File: src/rtl/stream_serializer.sv
`default_nettype none
// ============================================================================
// Module   : stream_serializer
// Purpose  : Splits a wide input word (DATA_WIDTH*RATIO bits) into RATIO
//            output beats of DATA_WIDTH bits, least-significant beat first.
//            A one-word holding buffer lets the next word be accepted while
//            the current one is still being sent. This gives one beat per
//            cycle with no bubble between words.
// Ports    : i_clock        - sole clock, rising edge
//            i_aresetn      - synchronous active-low reset
//            i_clear        - synchronous clear, same effect as reset
//            i_data         - wide input word
//            i_input_valid  - input word valid
//            o_input_ready  - block can take a word (registered)
//            o_data         - current output beat
//            o_output_valid - output beat valid (registered)
//            i_output_ready - downstream ready
//            o_last         - current beat is the final beat of its word
//            o_accept       - input handshake this cycle
//            o_transmit     - output handshake this cycle
// Revision : 1.0 - initial release
// ============================================================================
module stream_serializer #(
  parameter int DATA_WIDTH = 32,
  parameter int RATIO      = 4
) (
  input  logic                          i_clock,
  input  logic                          i_aresetn,
  input  logic                          i_clear,
  input  logic [DATA_WIDTH*RATIO-1:0]   i_data,
  input  logic                          i_input_valid,
  output logic                          o_input_ready,
  output logic [DATA_WIDTH-1:0]         o_data,
  output logic                          o_output_valid,
  input  logic                          i_output_ready,
  output logic                          o_last,
  output logic                          o_accept,
  output logic                          o_transmit
);

  localparam int c_WORD_W = DATA_WIDTH * RATIO;
  localparam int c_CNT_W  = (RATIO > 1) ? $clog2(RATIO) : 1;
  localparam logic [c_CNT_W-1:0] c_CNT_LAST = c_CNT_W'(RATIO - 1);

  localparam logic [1:0] c_EMPTY  = 2'd0;
  localparam logic [1:0] c_ACTIVE = 2'd1;
  localparam logic [1:0] c_FULL   = 2'd2;

  logic [1:0]          state_q, state_d;
  logic [c_CNT_W-1:0]  cnt_q, cnt_d;
  logic [c_WORD_W-1:0] word_q, word_d;
  logic [c_WORD_W-1:0] buf_q, buf_d;
  logic                in_ready_q;
  logic                out_valid_q;

  logic                w_flush;
  logic                w_accept;
  logic                w_transmit;
  logic                w_is_last;
  logic [c_CNT_W-1:0]  w_cnt_inc;
  logic [DATA_WIDTH-1:0] w_beat;

  assign w_flush    = !i_aresetn || i_clear;
  assign w_accept   = i_input_valid && in_ready_q;
  assign w_transmit = out_valid_q && i_output_ready;
  assign w_is_last  = (cnt_q == c_CNT_LAST);

  // Explicit wrap keeps non-power-of-two ratios correct.
  assign w_cnt_inc  = w_is_last ? '0 : cnt_q + c_CNT_W'(1);

  // Beat select as a compare-mux so out-of-range counts for
  // non-power-of-two ratios select nothing instead of reading past the word.
  always_comb begin
    w_beat = '0;
    for (int b = 0; b < RATIO; b++) begin
      if (cnt_q == c_CNT_W'(b)) begin
        w_beat = word_q[b*DATA_WIDTH +: DATA_WIDTH];
      end
    end
  end

  always_comb begin
    state_d = state_q;
    cnt_d   = cnt_q;
    word_d  = word_q;
    buf_d   = buf_q;
    case (state_q)
      c_EMPTY: begin
        if (w_accept) begin
          word_d  = i_data;
          cnt_d   = '0;
          state_d = c_ACTIVE;
        end
      end
      c_ACTIVE: begin
        if (w_transmit && !w_is_last) begin
          cnt_d = w_cnt_inc;
          if (w_accept) begin
            buf_d   = i_data;
            state_d = c_FULL;
          end
        end else if (w_transmit) begin
          // Last beat leaves: a word arriving now goes straight to the
          // word register so the next beat follows without a gap.
          if (w_accept) begin
            word_d  = i_data;
            cnt_d   = '0;
            state_d = c_ACTIVE;
          end else begin
            state_d = c_EMPTY;
          end
        end else if (w_accept) begin
          buf_d   = i_data;
          state_d = c_FULL;
        end
      end
      c_FULL: begin
        if (w_transmit) begin
          if (!w_is_last) begin
            cnt_d = w_cnt_inc;
          end else begin
            word_d  = buf_q;
            cnt_d   = '0;
            state_d = c_ACTIVE;
          end
        end
      end
      default: begin
        state_d = c_EMPTY;
        cnt_d   = '0;
      end
    endcase

    if (w_flush) begin
      state_d = c_EMPTY;
      cnt_d   = '0;
      word_d  = '0;
      buf_d   = '0;
    end
  end

  always_ff @(posedge i_clock) begin
    state_q <= state_d;
    cnt_q   <= cnt_d;
    word_q  <= word_d;
    buf_q   <= buf_d;
    // Handshake flags come from the next state so that o_input_ready has
    // no combinational dependence on i_output_ready.
    if (w_flush) begin
      in_ready_q  <= 1'b0;
      out_valid_q <= 1'b0;
    end else begin
      in_ready_q  <= (state_d != c_FULL);
      out_valid_q <= (state_d != c_EMPTY);
    end
  end

  assign o_input_ready  = in_ready_q;
  assign o_output_valid = out_valid_q;
  assign o_data         = w_beat;
  assign o_last         = out_valid_q && w_is_last;
  assign o_accept       = w_accept;
  assign o_transmit     = w_transmit;

endmodule
`default_nettype wire

File: config.mk
export PLATFORM = ihp-sg13g2
export DESIGN_NAME = stream_serializer
export DESIGN_NICKNAME = d
export VERILOG_FILES = /design/src/rtl/stream_serializer.sv
export SDC_FILE = /design/constraint.sdc
export NUM_CORES = 1
export LEC_CHECK = 0
export BUFFER_PORTS_ARGS = -buffer_cell sg13g2_buf_2
export CELL_PAD_IN_SITES_DETAIL_PLACEMENT = 1
export CELL_PAD_IN_SITES_GLOBAL_PLACEMENT = 2
export CORE_MARGIN = 22
export CORE_UTILIZATION = 40
export DETAILED_ROUTE_END_ITERATION = 6
export PLACE_DENSITY = 0.84
export REMOVE_ABC_BUFFERS = 1
export SLEW_MARGIN = 25
export SYNTH_ARGS = -nofsm -noshare
export SYNTH_HDL_FRONTEND = slang
export SYNTH_SLANG_ARGS = --single-unit
File: constraint.sdc
create_clock -name i_clock -period 1.7 [get_ports i_clock]
set_clock_uncertainty 0.05 [all_clocks]
set_input_delay 0.17 -clock i_clock [delete_from_list [all_inputs] [get_ports i_clock]]
set_output_delay 0.17 -clock i_clock [all_outputs]
set_load 0.05 [all_outputs]
==> results of run 1 <==
-- per-layer routing --
| metal | part of all wire | global-route usage |
|---|---|---|
| Metal4 | 0.014 | 0.00176 |
| Metal2 | 0.55 | 0.216 |
| Metal3 | 0.43 | 0.137 |
| Metal5 | 0.000070 | 0 |
-- synth_stat cells (2+ instances only) --
master,count,area (um2)
nor2b_1,2,18.1
o21ai_1,132,1200
dfrbpq_1,262,12800
or2_1,2,18.1
nand2b_1,2,18.1
nand2_1,387,2810
buf_4,15,218
and2_1,3,27.2
mux2_1,128,2320
nor2_1,3,21.8
buf_1,51,370
nand3_1,3,27.2
and3_1,2,25.4
inv_1,3,16.3
nand4_1,132,1440
buf_2,65,590
a21oi_1,132,1200
buf_8,14,330
mux4_1,32,1220
-- power breakdown --
| group | internal, uW | total (uW) | switching [uW] |
|---|---|---|---|
| clock network | 3790 | 5730 | 1940 |
| registers | 8410 | 8420 | 14.8 |
| logic | 390 | 800 | 410 |
-- registers in the layout, summed over array words and instances, names as in the netlist --
name and flops:
buf_q 128, cnt_q 2, o_input_ready 1, o_output_valid 1
state_q 2, word_q 128
-- worst max-delay path, cell delays in order, from the launching register on --
cell,delay [ns]
dfrbpq_1,0.19
buf_1,0.13
buf_2,0.18
buf_4,0.18
mux4_1,0.19
buf_2,0.16
-- path summary, 6_finish.rpt --
path / startpoint / end / slack (ns) / cells past startpoint
hold / removal: i_data[98] / buf_q[98] / 0.03 / 3
setup reg to reg: state_q[1] / word_q[127] / 0.17 / 7
setup / recovery: cnt_q[1] / o_data[31] / 0.15 / 5
hold reg to reg: word_q[75] / word_q[75] / 0.24 / 2
-- stage by stage --
step                hold WS, ns  utilization  worst slack [ns]
floorplan                 0.218            -             -4.24
global placement          0.227        0.468            0.0265
detailed placement        0.233        0.468            0.0270
CTS                     0.00328        0.535           0.00175
global route            0.00206        0.536            0.0211
finish                   0.0250        0.536             0.146
-- final cells by class --
type / count / share of cell area
inverter: 3 / 0.000499
sequential: 262 / 0.392
clock inverter: 1 / 0.000222
multi-input combinational: 965 / 0.318
tie: 262 / 0.0581
timing repair buffer: 532 / 0.169
clock buffer: 49 / 0.0619
-- kinds of logic (layout without fill, tap and decap cells) --
group / count (synthesis) / count (layout)
buffers and inverters: 149 / 585
other: 1 / 262
DFF: 262 / 262
and+or+nand+nor: 538 / 538
xor gates and xnor gates: 1 / 1
muxes: 160 / 160
AOI/OAI and AO/OA: 266 / 266
-- repair_timing --
action                                  CTS  global route
pin swaps                                 0             1
hold endpoints to repair                124             0
endpoints found under the setup margin   29           211
resized for setup                        11             9
setup buffers                             0             2
hold buffers                            124             0
==> results.md, run 1 <==
* Multi-input logic area at 0.0104 mm2
* Register area share after synthesis at 0.517
* DRC viols at 0
* Layout Nets at 2201
* Largest net degree at the start of global routing at 9
* Root cell of the clock tree: buf_8
* Peak VDD IR at 37.0 mV
* Metal3 Wirelength at 24600 um
* Metal2 wire length at 31600 um
* Initial Util at 0.406
* Clk slew on worst S/H paths at 0.03 ns
* Post-synthesis instance total at 1377
* Final ANT Viol Nets at 0
* Status: completed
* Xor-xnor portion of the synthesized cell area at 0.000585
* Actual slew at the worst max-slew pin at 0.402 ns
* Max Slew Vio Count at 0
* Crit start category: register
* GRT Resource Usage Total at 0.0867
* # clock sinks at 262
* Rows at 65
* Final Power at 15000 uW
* H-Tree Depth at 3
* Longest Clk Path Bufs at 3
* Antenna violations before repair at 0
* CP Class: reg2out
* Avg Synthesized Cell Area at 18.0 um2
* Hpwl dp at 43900 um
* # setup viols final at 0
* Leak at 1.79 uW
* FMAX at 0.643 GHz
* Slew headroom at 0.840
* Vias/cell at 5.64
* Worst path arrival time at 1.33 ns
* Taps Inserted at 0
* Req. time, crit path at 1.48 ns
* GP Congestion at 0.516
* Layout area overhead at 31.9%
* Wirelength per Cell at 27.5 um
* Min Tclk post-route at 1.55 ns
* Number of global-route vias before repair at 13000
* Die width at 293 um
* Syn Std Cell Area at 0.0248 mm2
* Cell area power density at 457 mW/mm2
* Hold Crit Class: in2reg
* Num CTS Buffers at 42
* # port buffers at 169
* Io pins at 170
* Commonest non-fill, non-tap cells in the layout: nand2_1 (387), dfrbpq_1 (262), tiehi (262), buf_1 (195), buf_2 (194)
* DP Area at 0.0286 mm2
* Ys flop type: dfrbpq_1
* Filler cell count at 4007
* DIE HEIGHT at 293 um
* First-pass GRT wire length at 88800 um
* Unrepaired setup endpoints after global routing: no
* Finished Cell Area at 0.0327 mm2
* Hold Vio Cnt, Final at 0
* Final wirelength at 57000 um
* Commonest non-fill, non-tap cell in the layout: nand2_1
* GR Overflow Total at 0
* Placed insts at 1898
* Storage cell area at 0.0128 mm2
* DR vias at 11700
* Combinational family with the most area after synthesis: simple AND/OR/NAND/NOR gates
* Non-Filler Instances at 2074
* Max-fanout violation count at 0
* CTS tree: done
* Crit path capture type: primary output
* Cell variety after synth at 26
* Core Region at 0.0611 mm2
* Worst skew pair latency at 0.31 ns
* Compound-Gate Fraction of Synth Area at 0.0976
* Setup_tns at 0 ns
* Max_cap viols at 0
* Metal4 routed WL at 821 um
* Post-synthesis mux area share at 0.143
* Post-route clock period utilization at 0.914
* Simple-Gate Fraction of Synth Area at 0.178
* Ys Warns at 1
* Synth Register Bits at 262
* Crit-path max FO at 8
* Full die area at 0.0859 mm2
* 1st-iter DRT viols at 544
* Share of layout cells above drive strength 1 at 0.127
* # diodes at 0
* Pre-Repair DR Iteration Count at 4
Power figures use the tool's default switching activity.
==> run 2, diff against run 1 <==
- PLACE_DENSITY: 0.84 -> unset
- PLACE_DENSITY_LB_ADDON: unset -> 0.15
==> run 2 against run 1 <==
  * Routed wire length up 1.7%
  * Cell area about the same
  * Global-route usage rose by 0.12 points
  * Largest cell class unchanged
  * Hold slack improved by 0.00089 ns
  * Count of clock-buffer cells in the layout unchanged
  * Sequential share of layout area hardly changed
  * Highest routed layer is now Metal4
==> results.md, run 2 (synthesis gave the netlist of run 1 again) <==
* Max_cap viols at 0 (unchanged)
* # diodes at 0 (unchanged)
* CP Class: reg2out (unchanged)
* Multi-input logic area at 0.0104 mm2 (about the same)
* # setup viols final at 0 (unchanged)
* Non-Filler Instances at 2075 (was 2074)
* Share of layout cells above drive strength 1 at 0.128 (was 0.127)
* Io pins at 170 (unchanged)
* Crit start category: register (unchanged)
* Layout area overhead at 32.0% (was 31.9%)
* DP Area at 0.0287 mm2 (was 0.0286 mm2)
* Largest net degree at the start of global routing at 9 (unchanged)
* Longest Clk Path Bufs at 3 (unchanged)
* Worst skew pair latency at 0.31 ns (about the same)
* First-pass GRT wire length at 89200 um (was 88800 um)
* Layout Nets at 2202 (was 2201)
* Hold Vio Cnt, Final at 0 (unchanged)
* Filler cell count at 3978 (was 4007)
* Vias/cell at 5.57 (was 5.64)
* Wirelength per Cell at 27.9 um (was 27.5 um)
* Unrepaired setup endpoints after global routing: no (unchanged)
* Placed insts at 1902 (was 1898)
* DIE HEIGHT at 293 um (unchanged)
* DRC viols at 0 (unchanged)
* Actual slew at the worst max-slew pin at 0.276 ns (was 0.402 ns)
* Leak at 1.80 uW (was 1.79 uW)
* Hpwl dp at 44500 um (was 43900 um)
* Storage cell area at 0.0128 mm2 (unchanged)
* Slew headroom at 0.890 (was 0.840)
* Clk slew on worst S/H paths at 0.02 ns (was 0.03 ns)
* Antenna violations before repair at 0 (unchanged)
* Min Tclk post-route at 1.61 ns (was 1.55 ns)
* # port buffers at 169 (unchanged)
* Number of global-route vias before repair at 12800 (was 13000)
* Peak VDD IR at 7.68 mV (was 37.0 mV)
* Final wirelength at 57900 um (was 57000 um)
* Root cell of the clock tree: buf_8 (unchanged)
* Status: completed (unchanged)
* 1st-iter DRT viols at 426 (was 544)
* GR Overflow Total at 0 (unchanged)
* # clock sinks at 262 (unchanged)
* Crit path capture type: primary output (unchanged)
* Post-route clock period utilization at 0.947 (was 0.914)
* Final ANT Viol Nets at 0 (unchanged)
* H-Tree Depth at 3 (unchanged)
* Worst path arrival time at 1.39 ns (was 1.33 ns)
* GP Congestion at 0.504 (was 0.516)
* Die width at 293 um (unchanged)
* Full die area at 0.0859 mm2 (unchanged)
* DR vias at 11600 (was 11700)
* Max Slew Vio Count at 0 (unchanged)
* Cell area power density at 457 mW/mm2 (about the same)
* Commonest non-fill, non-tap cells in the layout: nand2_1 (387), dfrbpq_1 (262), tiehi (262), buf_1 (196), buf_2 (193) (was nand2_1 (387), dfrbpq_1 (262), tiehi (262), buf_1 (195), buf_2 (194))
* FMAX at 0.621 GHz (was 0.643 GHz)
* Crit-path max FO at 8 (unchanged)
* Util after Layout at 0.536 (about the same)
* Setup repair bufs after CTS at 0 (unchanged)
* GRT Resource Usage Total at 0.0878 (was 0.0867)
* CTS tree: done (unchanged)
* Taps Inserted at 0 (unchanged)
* RR Startpoint: state_q[1] (unchanged)
* Req. time, crit path at 1.48 ns (about the same)
* Min-delay src: i_data[44] (was i_data[98])
* Rows at 65 (unchanged)
* Core Region at 0.0611 mm2 (unchanged)
* Biggest regs: buf_q: 128 flops, word_q: 128 flops (unchanged)
* Finished Cell Area at 0.0328 mm2 (was 0.0327 mm2)
* Critical Path Source: cnt_q[0] (was cnt_q[1])
* Num CTS Buffers at 42 (unchanged)
* Final hold slack at 0.0259 ns (was 0.0250 ns)
* Initial Util at 0.406 (unchanged)
* Pre-Repair DR Iteration Count at 4 (unchanged)
* Commonest non-fill, non-tap cell in the layout: nand2_1 (unchanged)
* Max-fanout violation count at 0 (unchanged)
* Hold Crit Class: in2reg (unchanged)
run 2: through the flow:
step,TNS (ns),setup WS [ns],total power [uW]
2_1_floorplan,-935.77,-4.24,8850
3_3_place_gp,0,0.152,9110
3_5_place_dp,-1.12,-0.114,9120
4_1_cts,0,0.0164,15000
5_1_grt,0,0.0131,15300
6_report,0,0.0909,15000
run 2: layer usage:
metal | up-vias | wire [um] | global-route usage
Metal5 | - | 0 | 0
Metal2 | 5268 | 32100 | 0.218
Metal3 | 70 | 25300 | 0.140
Metal4 | 0 | 507 | 0.00121
Metal1 | 6226 | - | -
run 2: final timing paths:
check	end	slack [ns]	cells past startpoint
worst min-delay path	buf_q[44]	0.03	3
worst max register to register	word_q[92]	0.13	7
worst min register to register	word_q[49]	0.24	2
worst max-delay path	o_data[10]	0.09	4
run 2: timing repair:
| item | 4_1_cts | 5_1_grt |
|---|---|---|
| endpoints found under the setup margin | 42 | 47 |
| hold buffers | 123 | 1 |
| pin swaps | 0 | 0 |
| gates resized for setup | 10 | 8 |
| endpoints found under the hold margin | 123 | 1 |
run 2: critical path, stage by stage, from the launching register on:
cell and delay, ns:
dfrbpq_1 0.21, buf_4 0.18, buf_1 0.23, mux4_1 0.31
buf_2 0.16
run 2: power by group:
part           internal, uW  switching (uW)
sequential             8410            15.4
clock                  3800            1960
combinational           395             413
total                 12600            2390
run 2: area by class of cell:
type,count,share of cell area
sequential,262,0.392
multi-input combinational,965,0.318
timing repair buffer,533,0.170
clock buffer,49,0.0618
tie,262,0.0580
inverter,3,0.000498
clock inverter,1,0.000221
==> run 3, diff against run 2 <==
- BUFFER_PORTS_ARGS: -buffer_cell sg13g2_buf_2 -> -buffer_cell sg13g2_buf_4
- clock period: 1.7 -> 1.55 ns (I/O delays scaled with it)
==> run 3 against run 2 <==
  * Combinational power is 20% higher
  * Highest routed layer is now Metal5
  * Global-route usage is 0.19 points lower
  * Routed wire length is 2.7% lower
  * Critical path type unchanged
  * Non-clock buffer count is 2 higher
==> results.md, run 3 (synthesis gave the netlist of run 1 again) <==
* Status: completed (unchanged)
* Crit start category: register (unchanged)
* Number of global-route vias before repair at 12900 (was 12800)
* H-Tree Depth at 3 (unchanged)
* Vias/cell at 5.58 (was 5.57)
* DRC viols at 0 (unchanged)
* Final Power at 16500 uW (was 15000 uW)
* Die width at 293 um (unchanged)
* Crit-path max cell delay at 0.28 ns (was 0.31 ns)
* GP Congestion at 0.505 (was 0.504)
* Hold Vio Cnt, Final at 0 (unchanged)
* Worst skew pair latency at 0.31 ns (about the same)
* Biggest regs: buf_q: 128 flops, word_q: 128 flops (unchanged)
* Full die area at 0.0859 mm2 (unchanged)
* # diodes at 0 (unchanged)
* Critical Path Source: cnt_q[0] (unchanged)
* Taps Inserted at 0 (unchanged)
* Metal2 GRT Util at 0.212 (was 0.218)
* Crit-path slowest cell: mux4_1 (unchanged)
* Antenna violations before repair at 0 (unchanged)
* Final hold slack at 0.161 ns (was 0.0259 ns)
* Worst path arrival time at 1.28 ns (was 1.39 ns)
* Placed insts at 1898 (was 1902)
* Max_cap viols at 0 (unchanged)
* Crit path capture type: primary output (unchanged)
* Critical R2R Capture: buf_q[87] (was word_q[92])
* R2R Setup Slk at 0.13 ns (about the same)
* Metal3 usage at 0.139 (was 0.140)
* Root cell of the clock tree: buf_8 (unchanged)
* Hpwl dp at 43200 um (was 44500 um)
* Max-fanout violation count at 0 (unchanged)
* # clock sinks at 262 (unchanged)
* Slew headroom at 0.877 (was 0.890)
* # port buffers at 169 (unchanged)
* Leak at 1.76 uW (was 1.80 uW)
* Final ANT Viol Nets at 0 (unchanged)
* # setup viols final at 0 (unchanged)
* GR Overflow Total at 0 (unchanged)
* Min Tclk post-route at 1.49 ns
* Actual slew at the worst max-slew pin at 0.309 ns (was 0.276 ns)
* FMAX at 0.672 GHz
* Peak VDD IR at 11.6 mV (was 7.68 mV)
* Commonest non-fill, non-tap cells in the layout: nand2_1 (387), dfrbpq_1 (262), tiehi (262), buf_4 (176), buf_1 (165) (was nand2_1 (387), dfrbpq_1 (262), tiehi (262), buf_1 (196), buf_2 (193))
* Layout area overhead at 36.6% (was 32.0%)
* Crit-path max FO at 8 (unchanged)
* Req. time, crit path at 1.34 ns (was 1.48 ns)
* Max Slew Vio Count at 0 (unchanged)
* Layout Nets at 2204 (was 2202)
* Pre-Repair DR Iteration Count at 5 (was 4)
* Core Region at 0.0611 mm2 (unchanged)
* Non-Filler Instances at 2077 (was 2075)
* Metal4 Use GR at 0.000554 (was 0.00121)
* DR vias at 11600 (about the same)
* Wirelength per Cell at 27.1 um (was 27.9 um)
* 1st-iter DRT viols at 408 (was 426)
* Rows at 65 (unchanged)
* Initial Util at 0.406 (unchanged)
* Longest Clk Path Bufs at 3 (unchanged)
* Cell area power density at 487 mW/mm2 (was 457 mW/mm2)
* RR Startpoint: cnt_q[0] (was state_q[1])
* CTS tree: done (unchanged)
* Io pins at 170 (unchanged)
* Crit-path cells: buf_2, buf_8, mux4_1, buf_4 (was buf_4, buf_1, mux4_1, buf_2)
* Unrepaired setup endpoints after global routing: yes (was no)
* Clk slew on worst S/H paths at 0.03 ns (was 0.02 ns)
* Commonest non-fill, non-tap cell in the layout: nand2_1 (unchanged)
* GRT Resource Usage Total at 0.0859 (was 0.0878)
* Hold Crit Class: in2reg (unchanged)
* Share of layout cells above drive strength 1 at 0.142 (was 0.128)
* Worst Reg-to-Reg Cells at 9 (was 7)
* Post-route clock period utilization at 0.960
* Worst Setup EP: o_data[6] (was o_data[10])
* First-pass GRT wire length at 88000 um (was 89200 um)
* GR peak layer: Metal2 (unchanged)
* Num CTS Buffers at 42 (unchanged)
* CP Class: reg2out (unchanged)
* Final wirelength at 56400 um (was 57900 um)
* DIE HEIGHT at 293 um (unchanged)
* Largest net degree at the start of global routing at 9 (unchanged)
run 3: cell count changes in the layout (fill, tap and decap cells not counted), moves of 4 or more:
cell and change:
buf_4 +163, buf_2 -145, buf_1 -31, buf_8 +12, dlygate4sd3_1 +4
run 3: area by class of cell:
class | instances | area (um2)
clock buffers | 49 | 2030
clock inverters | 1 | 7.26
fillers | 3872 | 27200
inverters | 3 | 16.3
multi-input cells | 965 | 10400
flip-flops and latches | 262 | 12800
tie cells | 262 | 1900
repair buffers | 535 | 6700
run 3: critical path, delay by kind of cell (launching register included):
kind	cells	cell delay [ns]
multiplexers	1	0.28
buffers and inverters	3	0.50
flip-flops	1	0.21
run 3: repair_timing:
action | in CTS | in global routing
endpoints found under the hold margin | 128 | 0
endpoints found under the setup margin | 24 | 101
setup buffers | 0 | 1
gates resized for setup | 12 | 14
hold buffers | 128 | 0
run 3: metrics by stage:
stage | setup TNS (ns) | util | instance area [um2] | setup slack [ns]
floorplan | -979.45 | - | 25200 | -4.39
global placement | 0 | 0.486 | 29700 | 0.0760
detailed placement | 0 | 0.486 | 29700 | 0.0306
CTS | 0 | 0.554 | 33800 | 0.00110
global route | -0.372 | 0.555 | 33900 | -0.0400
finish | 0 | 0.555 | 33900 | 0.0624
run 3: how the worst min path moves through the flow:
stage / start / to / slack, ns / cells after the start
2_1_floorplan: i_data[0] / buf_q[0] / 0.21 / 2
3_3_place_gp: word_q[58] / word_q[58] / 0.23 / 2
3_5_place_dp: word_q[123] / word_q[123] / 0.24 / 2
4_1_cts: i_input_valid / state_q[1] / 0.13 / 4
5_1_grt: i_clear / word_q[68] / 0.15 / 5
6_report: i_clear / word_q[68] / 0.16 / 5
run 3: power by group:
group	internal, uW	switching, uW	total, uW
logic	512	455	968
registers	9220	16.2	9240
clock network	4160	2130	6300
run 3: metal layers:
metal | share of wire | wire length (um)
Metal4 | 0.0078 | 440
Metal5 | 0.00011 | 6
Metal3 | 0.45 | 25200
Metal2 | 0.54 | 30700
